## src/rtl/pc_seq_pkg.sv

```systemverilog
`default_nettype none
// ============================================================================
// Module      : pc_seq_pkg
// Description : Shared definitions for the PC sequencer: decoded instruction
//               classes, FSM state encodings, the PC strobe bundle and a
//               helper that maps an accepted instruction to its strobes.
// Revision    : 1.0  initial release
// ============================================================================
package pc_seq_pkg;

    // Decoded instruction classes; 5..7 are illegal.
    localparam logic [2:0] OP_SEQ  = 3'd0;
    localparam logic [2:0] OP_JUMP = 3'd1;
    localparam logic [2:0] OP_CALL = 3'd2;
    localparam logic [2:0] OP_RET  = 3'd3;
    localparam logic [2:0] OP_HALT = 3'd4;

    typedef enum logic [2:0] {
        ST_IDLE  = 3'd0,
        ST_FETCH = 3'd1,
        ST_EXEC  = 3'd2,
        ST_HALT  = 3'd3,
        ST_FAULT = 3'd4
    } state_t;

    typedef struct packed {
        logic hold;
        logic jump;
        logic branch;
        logic ret;
        logic preload;
    } pc_strobe_t;

    localparam pc_strobe_t c_STROBE_NONE = '0;

    // Strobes for one accepted instruction. An all-zero result for anything
    // other than HALT means the instruction cannot execute (illegal class or
    // stack limit) and the FSM will fault out of EXEC.
    function automatic pc_strobe_t decode_strobe(
        input logic [2:0] op,
        input logic       cond,
        input logic       at_max,
        input logic       at_zero
    );
        pc_strobe_t s;
        s = c_STROBE_NONE;
        case (op)
            OP_SEQ: begin
                s.hold = 1'b1;
            end
            OP_JUMP: begin
                s.hold    = 1'b1;
                s.jump    = cond;
                s.preload = cond;
            end
            OP_CALL: begin
                if (!at_max) begin
                    s.hold   = 1'b1;
                    s.jump   = 1'b1;
                    s.branch = 1'b1;
                end
            end
            OP_RET: begin
                if (!at_zero) begin
                    s.hold = 1'b1;
                    s.jump = 1'b1;
                    s.ret  = 1'b1;
                end
            end
            default: s = c_STROBE_NONE;
        endcase
        return s;
    endfunction

endpackage
`default_nettype wire

```

## src/rtl/call_depth_tracker.sv

```systemverilog
`default_nettype none
// ============================================================================
// Module      : call_depth_tracker
// Description : Saturating up/down counter tracking the return-stack depth.
//               It never wraps: inc at the maximum and dec at zero are
//               ignored, as is a simultaneous inc and dec.
// Ports       : clk, rst_n (async active-low), inc, dec,
//               depth[DEPTH_W-1:0], at_max, at_zero
// Revision    : 1.0  initial release
// ============================================================================
module call_depth_tracker #(
    parameter int STACK_DEPTH = 4,
    parameter int DEPTH_W     = 3
) (
    input  logic               clk,
    input  logic               rst_n,
    input  logic               inc,
    input  logic               dec,
    output logic [DEPTH_W-1:0] depth,
    output logic               at_max,
    output logic               at_zero
);

    logic [DEPTH_W-1:0] r_depth;

    always_ff @(posedge clk or negedge rst_n) begin
        if (!rst_n) begin
            r_depth <= '0;
        end else if (inc && !dec && !at_max) begin
            r_depth <= r_depth + 1'b1;
        end else if (dec && !inc && !at_zero) begin
            r_depth <= r_depth - 1'b1;
        end
    end

    assign depth   = r_depth;
    assign at_max  = (r_depth == DEPTH_W'(STACK_DEPTH));
    assign at_zero = (r_depth == '0);

endmodule
`default_nettype wire

```

## src/rtl/pc_sequencer.sv

```systemverilog
`default_nettype none
// ============================================================================
// Module      : pc_sequencer
// Description : Control FSM for the 11-bit program counter and its return
//               stack. Accepts decoded instruction classes while in FETCH
//               (instr_valid && mem_ack), then spends one EXEC cycle driving
//               registered one-cycle PC strobes. Guards CALL/RET against
//               stack overflow/underflow; HALT parks until resume; FAULT is
//               sticky until rst_n.
// Ports       : clk, rst_n (async active-low)
//               instr_valid, instr_ready, op_class[2:0], cond_ok, mem_ack,
//               resume
//               pc_hold, pc_jump, pc_branch, pc_ret, pc_preload
//               depth[DEPTH_W-1:0], halted, fault, timeout
// Config      : PCSEQ_STALL_TIMEOUT_EN - builds a FETCH watchdog that faults
//               after TIMEOUT_CYCLES consecutive cycles without mem_ack.
//               Undefined: FETCH waits forever and timeout is tied to 0.
// Revision    : 1.0  initial release
// ============================================================================
module pc_sequencer
    import pc_seq_pkg::*;
#(
    parameter int STACK_DEPTH    = 4,
    parameter int DEPTH_W        = 3,
    parameter int TIMEOUT_CYCLES = 15
) (
    input  logic               clk,
    input  logic               rst_n,
    input  logic               instr_valid,
    output logic               instr_ready,
    input  logic [2:0]         op_class,
    input  logic               cond_ok,
    input  logic               mem_ack,
    input  logic               resume,
    output logic               pc_hold,
    output logic               pc_jump,
    output logic               pc_branch,
    output logic               pc_ret,
    output logic               pc_preload,
    output logic [DEPTH_W-1:0] depth,
    output logic               halted,
    output logic               fault,
    output logic               timeout
);

    state_t       r_state;
    state_t       w_state_nxt;
    logic [2:0]   r_op;
    pc_strobe_t   r_strobe;
    pc_strobe_t   w_strobe_nxt;
    logic         w_accept;
    logic         w_inc;
    logic         w_dec;
    logic         w_at_max;
    logic         w_at_zero;
    logic         w_wd_expire;
    logic         w_timeout;

    assign w_accept = (r_state == ST_FETCH) && instr_valid && mem_ack;

    // Depth moves at the end of EXEC, so the limit seen at acceptance is the
    // same one the strobe decision was based on.
    assign w_inc = (r_state == ST_EXEC) && r_strobe.branch;
    assign w_dec = (r_state == ST_EXEC) && r_strobe.ret;

    call_depth_tracker #(
        .STACK_DEPTH (STACK_DEPTH),
        .DEPTH_W     (DEPTH_W)
    ) u_depth (
        .clk     (clk),
        .rst_n   (rst_n),
        .inc     (w_inc),
        .dec     (w_dec),
        .depth   (depth),
        .at_max  (w_at_max),
        .at_zero (w_at_zero)
    );

    // ------------------------------------------------------------------
    // State and strobe registers. Strobes are computed at acceptance and
    // registered so they are high exactly during the EXEC cycle.
    // ------------------------------------------------------------------
    always_ff @(posedge clk or negedge rst_n) begin
        if (!rst_n) begin
            r_state  <= ST_IDLE;
            r_strobe <= c_STROBE_NONE;
            r_op     <= OP_SEQ;
        end else begin
            r_state  <= w_state_nxt;
            r_strobe <= w_strobe_nxt;
            if (w_accept) begin
                r_op <= op_class;
            end
        end
    end

    always_comb begin
        w_state_nxt  = r_state;
        w_strobe_nxt = c_STROBE_NONE;
        case (r_state)
            ST_IDLE: begin
                w_state_nxt = ST_FETCH;
            end
            ST_FETCH: begin
                if (w_accept) begin
                    w_state_nxt  = ST_EXEC;
                    w_strobe_nxt = decode_strobe(op_class, cond_ok, w_at_max, w_at_zero);
                end else if (w_wd_expire) begin
                    w_state_nxt = ST_FAULT;
                end
            end
            ST_EXEC: begin
                // Every executable class raises pc_hold; a silent EXEC other
                // than HALT is an illegal class or a stack-limit violation.
                if (r_op == OP_HALT) begin
                    w_state_nxt = ST_HALT;
                end else if (!r_strobe.hold) begin
                    w_state_nxt = ST_FAULT;
                end else begin
                    w_state_nxt = ST_FETCH;
                end
            end
            ST_HALT: begin
                if (resume) begin
                    w_state_nxt = ST_FETCH;
                end
            end
            ST_FAULT: begin
                w_state_nxt = ST_FAULT;
            end
            default: begin
                w_state_nxt = ST_FAULT;
            end
        endcase
    end

    // ------------------------------------------------------------------
    // FETCH stall watchdog
    // ------------------------------------------------------------------
`ifdef PCSEQ_STALL_TIMEOUT_EN
    localparam int c_WD_W = $clog2(TIMEOUT_CYCLES + 1);

    logic [c_WD_W-1:0] r_wd_cnt;
    logic              r_timeout;

    always_ff @(posedge clk or negedge rst_n) begin
        if (!rst_n) begin
            r_wd_cnt  <= '0;
            r_timeout <= 1'b0;
        end else begin
            // mem_ack breaks the run of stalled cycles (and is implied by
            // acceptance), leaving FETCH also restarts the count.
            if ((r_state != ST_FETCH) || mem_ack) begin
                r_wd_cnt <= '0;
            end else begin
                r_wd_cnt <= r_wd_cnt + 1'b1;
            end
            if ((r_state == ST_FETCH) && w_wd_expire) begin
                r_timeout <= 1'b1;
            end
        end
    end

    // Fires on the TIMEOUT_CYCLES-th consecutive stalled FETCH cycle.
    assign w_wd_expire = !mem_ack && (r_wd_cnt == c_WD_W'(TIMEOUT_CYCLES - 1));
    assign w_timeout   = r_timeout;
`else
    logic w_unused_timeout_cfg;
    assign w_unused_timeout_cfg = (TIMEOUT_CYCLES != 0);
    assign w_wd_expire          = 1'b0;
    assign w_timeout            = 1'b0;
`endif

    // ------------------------------------------------------------------
    // Outputs
    // ------------------------------------------------------------------
    assign instr_ready = (r_state == ST_FETCH);
    assign halted      = (r_state == ST_HALT);
    assign fault       = (r_state == ST_FAULT);
    assign timeout     = w_timeout;
    assign pc_hold     = r_strobe.hold;
    assign pc_jump     = r_strobe.jump;
    assign pc_branch   = r_strobe.branch;
    assign pc_ret      = r_strobe.ret;
    assign pc_preload  = r_strobe.preload;

endmodule
`default_nettype wire

```

## config.mk

```make
export PLATFORM = asap7
export DESIGN_NAME = pc_sequencer
export DESIGN_NICKNAME = d
export VERILOG_FILES = /design/src/rtl/pc_seq_pkg.sv /design/src/rtl/call_depth_tracker.sv /design/src/rtl/pc_sequencer.sv
export SDC_FILE = /design/constraint.sdc
export NUM_CORES = 1
export LEC_CHECK = 0
export BUFFER_PORTS_ARGS = -buffer_cell BUFx2_ASAP7_75t_R
export CORE_ASPECT_RATIO = 0.8
export CORE_MARGIN = 0.5
export CORE_UTILIZATION = 57
export CORNER = TC
export DETAILED_ROUTE_END_ITERATION = 16
export PLACE_DENSITY = 0.94
export SLEW_MARGIN = 40
export SYNTH_ARGS = -nofsm -noshare
export SYNTH_HDL_FRONTEND = slang
export SYNTH_SLANG_ARGS = --single-unit
```

## constraint.sdc

```tcl
# times in ps, capacitances in fF
create_clock -name clk -period 510 [get_ports clk]
set_clock_uncertainty 20 [all_clocks]
set_input_delay 25.5 -clock clk [delete_from_list [all_inputs] [get_ports clk]]
set_output_delay 25.5 -clock clk [all_outputs]
set_load 1 [all_outputs]
```

# == Word-level counts from Yosys, hierarchy flattened ==
# Cells that the tools add are included.
# word_totals
ff_bits,14
n_memories,0
output_inout_bits,12
latch_bits,0
rom_bits,0
ramBits,0
inputBits,9
# classes
div_mod_pow,0
muxes,17
bitwise_logic,0
add_sub_neg,2
shift,0
n_eq_ne,11
n_mul,0
reduce_logical,18
order_cmp,0
# ops
op,count
3-bit two-way mux,7
3-bit by 2-bit == test with 1-bit output (second input constant),4
3-bit one-hot mux with 4 select lines,1
5-bit two-way mux,2
3-bit == test (second input constant),3
3-bit zero test,3
1-bit logical AND,8
3-bit by 1-bit == test with 1-bit output (second input constant),2
1-bit one-hot mux with 3 select lines,2
1-bit zero test,4
1-bit two-way mux,4
3-bit by 1-bit adder with 3-bit output (second input constant),1
3-bit by 1-bit subtractor with 3-bit output (second input constant),1
2-bit two-way mux,1
2-bit by 1-bit inequality test with 1-bit output (second input constant),1
2-bit inequality test (second input constant),1
2-bit AND reduction,1
2-bit nonzero test,1
2-bit OR reduction,1

# == Logic depth before layout (Yosys ltp) ==
# Gate-level depths: netlist (run 1).
# logic_depth
depth_word,7
ltp_mapped,5
depth_no_buf,4

# == Cells and area by module ==
# From an unflattened synthesis (run 1), not the netlist that was laid out.
# unflattened
hier_cells,87
hier_area_um2,11.387
# by_module_without_submodules
module,seq_area_each_um2,area_each_um2,instances,cells_per_inst
pc_sequencer,4.170,8.136,1,60
call_depth_tracker,1.137,3.251,1,27

# == Least setup slack after synthesis (run 1) ==
# OpenSTA, ideal clock, no wires.
# synth_timing
path_type,register to register
start,register r_state[0]
end,register r_strobe (netlist bit pc_branch)
synth_period_minus_slack_ps,236.0
arrival_time_ps,194.3
required_time_ps,468.3
setup_slack_ps,274.0
path_stages_with_launch,5
setup_time_ps,21.7
cell_sequence,DFFASRHQNx1 > INVx4 > AND5x2 > BUFx6f > AND4x2
# synth_lines
element,line_no,source
"start, declared",pc_sequencer.sv:46,state_t r_state;
"start signal, assigned",pc_sequencer.sv:89,r_state <= w_state_nxt;
"end signal, assigned",pc_sequencer.sv:86,r_strobe <= c_STROBE_NONE;
"end signal, assigned",pc_sequencer.sv:90,r_strobe <= w_strobe_nxt;
"end, declared",pc_sequencer.sv:49,pc_strobe_t r_strobe;

==> out/qor.csv, run 1 <==
metric,value,unit
M4 WL,21,um
MaxCap Viol Count,0,
Hold Crit Class,input port to flip-flop,
vias in the first global route,853,
Max Fclk,3860,MHz
site row count,15,
CTS Buf Count,3,
R2R depth,4,
io pins,21,
"Slew Viols, Final",0,
"Min Clock Period, post-route",259,ps
CTS Sinks,14,
Area Overhead vs Synth,29.8,%
"Arr. time, crit path",267,ps
Yosys reg bits,14,
"commonest non-fill, non-tap cell in the layout",BUFx2,
dpl hpwl,153,um
grt total ovfl,0,
GRT Util Overall,9.77,%
"commonest non-fill, non-tap cells in the layout","BUFx2, DFFASRHQNx1, TIEHIx1",
hold path endpoint,r_state[1]$_DFFE_PN0P_,
Max clock buf depth,2,
FILL cells,105,
number of diodes,0,
Worst R2R Start,r_state[0]$_DFFE_PN0P_,
Hold Crit Start,resume,
Chip Height,5.09,um
DR vias,917,
synth unique cells,28,
RSZ-0062 raised after global routing,false,
Skew-Pair Late Insertion Delay,43,ps
core area,20.6,um^2
Placed Cells,144,
CP startpoint kind,flip-flop,
M3 wire len,110,um
largest net degree at the start of global routing,15,
final core utilization,75.4,%
fraction of layout cells with a size suffix above 1,42.2,%
worst hold margin,4.10,ps
First-pass DRT Iterations,2,
critical setup path kind,flip-flop to flip-flop,
"Data required, critical path",518,ps
leakage,11.2,nW
"Cell Area, Placed",14.4,um^2
DIE WIDTH,6.12,um
"Max FO, Critical Path",11,
Hold Path Depth,4,
wire length on M2,74,um
die area,31.2,um^2
synth warn,1,
VDD IR max,0.00234,V
pre-CTS setup slack,272,ps
first-pass GRT wire length,349,um
CP Cell Sequence,"INVx4, AND5x2, AND4x2, BUFx2",
r2r endpoint,pc_ret$_DFF_PN0_,
H-tree depth,1,
vias per inst,5.80,
"Gates resized, CTS repair",0,
Final Hold Vio Count,0,
Worst-path clk slew,25,ps
gate count of the mapped netlist,86,
Nets,138,
"slowest stage delay, CP",85,ps
Initial Util,58.1,%
Register Area,5.31,um^2
fin crit share,50.9,%
Final Power,0.0889,mW
WL per Instance,1.37,um
post-layout instance count excluding filler cells,158,
PD cells,5740,nW/um^2
Final Cell Area,15.5,um^2
Final ANT Viol Nets,0,
"Seq/Total Area, Yosys",44.4,%
Slew headroom,77.6,%
IO buf count,19,
multi-input logic area,5.38,um^2
Final setup viols,0,
Setup WS post-layout,251,ps
Avg Inst Size Synth,0.139,um^2
remaining routing DRC violations,0,
status,"finished, final reports clean",
CTS root buf,BUFx2,
Worst Max-Slew Pin Slew,71.5,ps
Setup crit end kind,flip-flop,
slowest cell on the critical path,DFFASRHQNx1,
initial DRC count,8,
gpl congestion,0.472,
"Cell Area, Synth",11.9,um^2
routed wire length,217,um
R2R setup slack,251,ps
setup_tns,0,ps
TritonCTS clock tree,done,
-- worst max path at each step --
stage	from	end
after floorplan	r_state[0]$_DFFE_PN0P_	pc_branch$_DFF_PN0_
after global placement	r_state[0]$_DFFE_PN0P_	pc_branch$_DFF_PN0_
after detailed placement	r_state[0]$_DFFE_PN0P_	pc_branch$_DFF_PN0_
after CTS	r_state[0]$_DFFE_PN0P_	pc_ret$_DFF_PN0_
after global routing	r_state[0]$_DFFE_PN0P_	pc_ret$_DFF_PN0_
final	r_state[0]$_DFFE_PN0P_	pc_ret$_DFF_PN0_
-- cell type report --
class	count	share of cell area, %
Timing Repair Buffer	29	13.6
Tap cell	30	5.64
Inverter	16	4.99
Multi-Input combinational cell	50	34.7
Clock buffer	4	2.54
Sequential cell	14	34.2
Tie cell	15	4.23
-- per-layer routing --
layer / part of all wire, % / vias up / GRT usage, %
M1: - / 356 / -
M2: 34 / 483 / 20.2
M3: 51 / 61 / 20.8
M4: 9.7 / 17 / 2.42
M5: 4.6 / 0 / 4.55
M6: 0 / 0 / 0
M7: 0 / - / 0
-- flip-flops by register name, indices dropped and copies added (netlist names) --
register,flops
pc_hold,1
u_depth.depth,3
pc_jump,1
r_state,3
pc_ret,1
pc_preload,1
r_op,3
pc_branch,1
-- cell families (layout without fill, tap and decap cells) --
| group | Yosys count | count (layout) | share of synthesized area, % |
|---|---|---|---|
| and+or+nand+nor | 29 | 29 | 24.2 |
| buffers and inverters | 20 | 49 | 9.77 |
| AOI/OAI and AO/OA | 18 | 18 | 16.8 |
| DFF | 14 | 14 | 44.4 |
| xor gates and xnor gates | 3 | 3 | 4.03 |
| other | 2 | 15 | 0.733 |
-- synthesized netlist by cell type --
cell type    count  area share [%]
AND3x2           1            0.85
INVx1           13             4.8
DFFASRHQNx1     14              44
NAND2x1          5             3.7
AOI211x1         2             2.9
AND5x2           1             2.4
AO21x2           1            0.85
AO21x1           4             2.9
TIEHIx1          1            0.37
XOR2x2           2             2.7
INVx4            1            0.73
OR3x1            5             3.7
OA21x2           5             4.3
OA211x2          3             2.9
BUFx2            1            0.61
BUFx6f           1             1.2
INVx2            2            0.98
AND4x2           2             2.0
OR4x2            1            0.98
NOR2x1           2             1.5
XNOR2x2          1             1.3
AND2x2           1            0.73
BUFx3            2             1.5
AOI21x1          3             2.9
AND4x1           2             1.7
TIELOx1          1            0.37
AND3x1           8             5.9
OR4x1            1            0.85
-- what timing repair did --
| item | CTS | global route |
|---|---|---|
| setup buffers | 0 | 0 |
| hold buffers | 10 | 0 |
| setup endpoints to repair | 0 | 0 |
| endpoints found under the hold margin | 20 | 0 |
-- power breakdown --
part	internal (mW)	total [mW]	switching, mW
combinational	0.0138	0.0256	0.0118
clock	0.0126	0.0232	0.0106
sequential	0.0318	0.0401	0.00834
total	0.0582	0.0889	0.0307
-- worst max-delay path: cells and delay by family, from the launching register on --
family                 cells  cell delay, ps
DFF                        1              85
and+or+nand+nor            2              99
buffers and inverters      2              37
Power figures use the tool's default switching activity.
==> run 2, diff against run 1 <==
- CORE_UTILIZATION: 57 -> 53
- PLACE_DENSITY: 0.94 -> 0.89
- clock period: 510 -> 243 ps (I/O delays scaled with it)
==> out/qor.csv, run 2 (synthesis gave the netlist of run 1 again) <==
metric,value,unit,change
dpl hpwl,150,um,was 153 um
wire length on M2,79,um,was 74 um
Placed Cells,147,,was 144
FILL cells,107,,was 105
PD cells,12000,nW/um^2,was 5740 nW/um^2
slowest cell on the critical path,DFFASRHQNx1,,unchanged
"Arr. time, crit path",202,ps,was 267 ps
IO buf count,19,,unchanged
critical setup path kind,flip-flop to output pin,,was flip-flop to flip-flop
die area,33.1,um^2,was 31.2 um^2
Max Fclk,4280,MHz,
CP Cell Sequence,"INVx1, AND3x1, BUFx2",,"was INVx4, AND5x2, AND4x2, BUFx2"
CP startpoint kind,flip-flop,,unchanged
largest net degree at the start of global routing,15,,unchanged
DIE WIDTH,6.31,um,was 6.12 um
number of diodes,0,,unchanged
status,"finished, final reports clean",,unchanged
WL per Instance,1.27,um,was 1.37 um
Skew-Pair Late Insertion Delay,42,ps,was 43 ps
Hold Crit Class,input port to flip-flop,,unchanged
Nets,144,,was 138
"slowest stage delay, CP",89,ps,was 85 ps
"commonest non-fill, non-tap cells in the layout","BUFx2, DFFASRHQNx1, TIEHIx1",,unchanged
fraction of layout cells with a size suffix above 1,44.8,%,was 42.2%
setup bufs post-CTS,0,,unchanged
leakage,11.9,nW,was 11.2 nW
Setup crit end kind,output pin,,was flip-flop
"Data required, critical path",211,ps,was 518 ps
Chip Height,5.25,um,was 5.09 um
routed wire length,209,um,was 217 um
initial DRC count,2,,was 8
CTS root buf,BUFx2,,unchanged
remaining routing DRC violations,0,,unchanged
First-pass DRT Iterations,2,,unchanged
H-tree depth,1,,unchanged
grt total ovfl,0,,unchanged
Initial Util,56.3,%,was 58.1%
setup_tns,0,ps,unchanged
Slew headroom,78.1,%,was 77.6%
post-layout instance count excluding filler cells,164,,was 158
CTS Buf Count,3,,unchanged
DR vias,949,,was 917
Clk pwr share,25.5,%,was 26.1%
fin crit share,96.2,%,
MaxCap Viol Count,0,,unchanged
Final Hold Vio Count,0,,unchanged
M3 wire len,106,um,was 110 um
RSZ-0062 raised after global routing,false,,unchanged
Area Overhead vs Synth,33.8,%,was 29.8%
M4 WL,13,um,was 21 um
core area,21.2,um^2,was 20.6 um^2
Worst-path clk slew,27,ps,was 25 ps
gpl congestion,0.475,,was 0.472
CTS Sinks,14,,unchanged
TritonCTS clock tree,done,,unchanged
Max clock buf depth,2,,unchanged
switching part of the total,34.2,%,was 34.6%
"Max FO, Critical Path",8,,was 11
"commonest non-fill, non-tap cell in the layout",BUFx2,,unchanged
io pins,21,,unchanged
vias in the first global route,888,,was 853
Final ANT Viol Nets,0,,unchanged
"Min Clock Period, post-route",234,ps,
VDD IR max,0.00535,V,was 0.00234 V
Reg power frac,42.3,%,was 45.1%
"Slew Viols, Final",0,,unchanged
internal power,0.126,mW,was 0.0582 mW
site row count,15,,unchanged
Final setup viols,0,,unchanged
Worst Max-Slew Pin Slew,70.1,ps,was 71.5 ps
vias per inst,5.79,,was 5.80
GRT Util Overall,8.66,%,was 9.77%
combinational share of power,32.2,%,was 28.8%
first-pass GRT wire length,373,um,was 349 um
Psw,0.0655,mW,was 0.0307 mW
==> run 2: per-layer routing <==
| metal | vias up | part of all wire (%) | global-route usage, % |
|---|---|---|---|
| M7 | - | 0 | 0 |
| M2 | 517 | 38 | 20.4 |
| M6 | 0 | 0 | 0 |
| M1 | 368 | - | - |
| M3 | 48 | 51 | 16.2 |
| M5 | 0 | 4.8 | 3.98 |
| M4 | 16 | 6.2 | 2.25 |
==> run 2: worst max-delay path, delay by kind of cell (launching register included) <==
family	cells	cell delay [ps]
flops	1	89
buf+inv	2	42
simple gates	1	27
==> run 2: final timing paths <==
kind	start	to	slack (ps)	depth (start not counted)
max	r_state[2]$_DFFE_PN0P_	fault	9	3
min	op_class[1]	pc_branch$_DFF_PN0_	1	4
max reg2reg	r_state[2]$_DFFE_PN0P_	pc_ret$_DFF_PN0_	10	2
min reg2reg	r_op[1]$_DFFE_PN0P_	r_op[1]$_DFFE_PN0P_	55	2
max in group asynchronous	rst_n	u_depth.depth[0]$_DFFE_PN0P_	170	5
min in group asynchronous	rst_n	pc_hold$_DFF_PN0_	12	5
==> run 2: area by class of cell <==
class | count | area [um^2] | share of cell area (%)
multi-input cells | 50 | 5.38 | 33.7
tie cells | 15 | 0.656 | 4.11
inverters | 16 | 0.773 | 4.84
clock buffers | 4 | 0.394 | 2.46
repair buffers | 35 | 2.60 | 16.2
well taps | 30 | 0.875 | 5.47
flip-flops and latches | 14 | 5.31 | 33.2
==> run 2: repair_timing <==
action	4_1_cts	5_1_grt
endpoints found under the hold margin	23	1
hold buffers	12	1
gates resized for setup	0	0
==> run 2: stage by stage <==
stage | utilization (%) | hold slack (ps) | cell area [um^2] | total power, mW | setup WS (ps)
3_5_place_dp | 69.0 | 0.103 | 14.6 | 0.140 | 14.4
4_1_cts | 75.0 | 0.00375 | 15.9 | 0.191 | 9.21
6_report | 75.3 | 1.28 | 16.0 | 0.192 | 9.32
3_3_place_gp | 69.0 | -0.631 | 14.6 | 0.139 | 16.9
5_1_grt | 75.3 | 0.586 | 16.0 | 0.198 | 1.75
2_1_floorplan | - | -29.0 | 12.5 | 0.126 | 6.98
==> run 2: power by group through the flow <==
stage                     Clock (mW)  Combinational, mW  Sequential (mW)
after floorplan                    0             0.0477           0.0786
after global placement             0             0.0564           0.0824
after detailed placement           0             0.0575           0.0827
after CTS                     0.0484             0.0613           0.0811
after global routing          0.0504             0.0655           0.0821
final                         0.0488             0.0617           0.0810
==> run 3, diff against run 2 <==
- HOLD_SLACK_MARGIN: not set -> 5.0
==> out/qor.csv, run 3 (synthesis gave the netlist of run 1 again) <==
metric,value,unit,change
CP bufs+invs,2,,unchanged
VDD IR max,0.00535,V,about the same
Worst Max-Slew Pin Slew,69.8,ps,was 70.1 ps
CTS Buf Count,3,,unchanged
PD cells,11900,nW/um^2,was 12000 nW/um^2
R2R setup slack,10,ps,about the same
"commonest non-fill, non-tap cells in the layout","BUFx2, DFFASRHQNx1, TIEHIx1",,unchanged
Final ANT Viol Nets,0,,unchanged
CP startpoint,r_state[2]$_DFFE_PN0P_,,unchanged
Reg power frac,42.1,%,was 42.3%
Max Fclk,4280,MHz,about the same
Setup crit end kind,output pin,,unchanged
"Max FO, Critical Path",8,,unchanged
dpl hpwl,150,um,unchanged
critical setup path kind,flip-flop to output pin,,unchanged
CP Cell Sequence,"INVx1, AND3x1, BUFx2",,unchanged
slowest cell on the critical path,DFFASRHQNx1,,unchanged
Worst R2R Start,r_state[2]$_DFFE_PN0P_,,unchanged
RSZ-0062 raised after global routing,false,,unchanged
WL per Instance,1.29,um,was 1.27 um
die area,33.1,um^2,unchanged
MaxCap Viol Count,0,,unchanged
R2R depth,2,,unchanged
gpl congestion,0.475,,unchanged
core area,21.2,um^2,unchanged
internal power,0.127,mW,was 0.126 mW
CP startpoint kind,flip-flop,,unchanged
leakage,12.1,nW,was 11.9 nW
status,"finished, final reports clean",,unchanged
Skew-Pair Late Insertion Delay,42,ps,about the same
io pins,21,,unchanged
Hold Buf Count CTS,16,,was 12
"Arr. time, crit path",201,ps,was 202 ps
DR vias,961,,was 949
H-tree depth,1,,unchanged
setup_tns,0,ps,unchanged
remaining routing DRC violations,0,,unchanged
Chip Height,5.25,um,unchanged
First-pass DRT Iterations,2,,unchanged
DIE WIDTH,6.31,um,unchanged
last element of the critical path,fault,,unchanged
largest net degree at the start of global routing,15,,unchanged
first-pass GRT wire length,384,um,was 373 um
Slew headroom,78.2,%,was 78.1%
Initial Util,56.3,%,unchanged
"Slew Viols, Final",0,,unchanged
"Data required, critical path",211,ps,about the same
initial DRC count,7,,was 2
vias per inst,5.75,,was 5.79
setup bufs post-CTS,0,,unchanged
number of diodes,0,,unchanged
"Gates resized, CTS repair",0,,unchanged
CTS root buf,BUFx2,,unchanged
"Largest delay share family, worst path",flip-flops,,unchanged
Final setup viols,0,,unchanged
Worst path depth,3,,unchanged
"commonest non-fill, non-tap cell in the layout",BUFx2,,unchanged
Worst-path clk slew,26,ps,was 27 ps
GRT Util Overall,8.93,%,was 8.66%
grt total ovfl,0,,unchanged
fraction of layout cells with a size suffix above 1,46.0,%,was 44.8%
vias in the first global route,916,,was 888
"Min Clock Period, post-route",233,ps,was 234 ps
Hold Crit Class,input port to flip-flop,,unchanged
"slowest stage delay, CP",89,ps,about the same
site row count,15,,unchanged
Area Overhead vs Synth,35.7,%,was 33.8%
IO buf count,19,,unchanged
Final Hold Vio Count,0,,unchanged
r2r endpoint,pc_ret$_DFF_PN0_,,unchanged
switching part of the total,34.3,%,was 34.2%
Max clock buf depth,2,,unchanged
Psw,0.0660,mW,was 0.0655 mW
Hold Path Depth,4,,unchanged
TritonCTS clock tree,done,,unchanged
routed wire length,216,um,was 209 um
combinational share of power,32.6,%,was 32.2%
Clk pwr share,25.4,%,was 25.5%
fin crit share,96.1,%,was 96.2%
CTS Sinks,14,,unchanged
worst hold margin,5.74,ps,was 1.28 ps
Hold Crit Start,op_class[0],,was op_class[1]
Nets,147,,was 144
-- run 3: changes by cell type in the layout (fill, tap and decap cells not counted), sizes merged --
cell and change:
BUF +3
-- run 3: worst register-to-register path, delay by kind of cell, from the launching register on --
kind             cells  stage delay [ps]
and+or+nand+nor      2              108
DFF                  1               88
-- run 3: per-layer routing --
layer / vias up / routed length (um) / track usage, %
M1: 374 / - / -
M5: 0 / 10 / 3.98
M6: 0 / 0 / 0
M4: 16 / 15 / 2.50
M2: 517 / 80 / 20.0
M7: - / 0 / 0
M3: 54 / 109 / 17.5
-- run 3: how the worst min path moves through the flow --
stage,end,slack [ps]
after global routing,pc_ret$_DFF_PN0_,6
after detailed placement,pc_preload$_DFF_PN0_,0.1
after CTS,pc_ret$_DFF_PN0_,5
after floorplan,pc_branch$_DFF_PN0_,-29
after global placement,pc_preload$_DFF_PN0_,-0.6
final,pc_ret$_DFF_PN0_,6
-- run 3: through the flow --
step                power [mW]  utilization (%)  instance area [um^2]  cells  setup slack, ps
floorplan                0.126                -                  12.5     99             6.98
global placement         0.139             69.0                  14.6    147             16.9
detailed placement       0.140             69.0                  14.6    147             14.4
CTS                      0.192             76.4                  16.2    167             9.21
global route             0.199             76.4                  16.2    167             1.75
finish                   0.193             76.4                  16.2    167             9.58
-- run 3: power groups by stage --
stage | Clock (mW) | Combinational (mW) | Sequential [mW]
final | 0.0489 | 0.0627 | 0.0810
after global routing | 0.0504 | 0.0663 | 0.0821
after CTS | 0.0484 | 0.0624 | 0.0811
after detailed placement | 0 | 0.0575 | 0.0827
after global placement | 0 | 0.0564 | 0.0824
after floorplan | 0 | 0.0477 | 0.0786
-- run 3: cell type report --
cell class	count	area [um^2]
repair buffers	38	2.81
multi-input cells	50	5.38
clock buffers	4	0.394
tie cells	15	0.656
inverters	16	0.773
flip-flops and latches	14	5.31
well taps	30	0.875
fillers	109	5.02
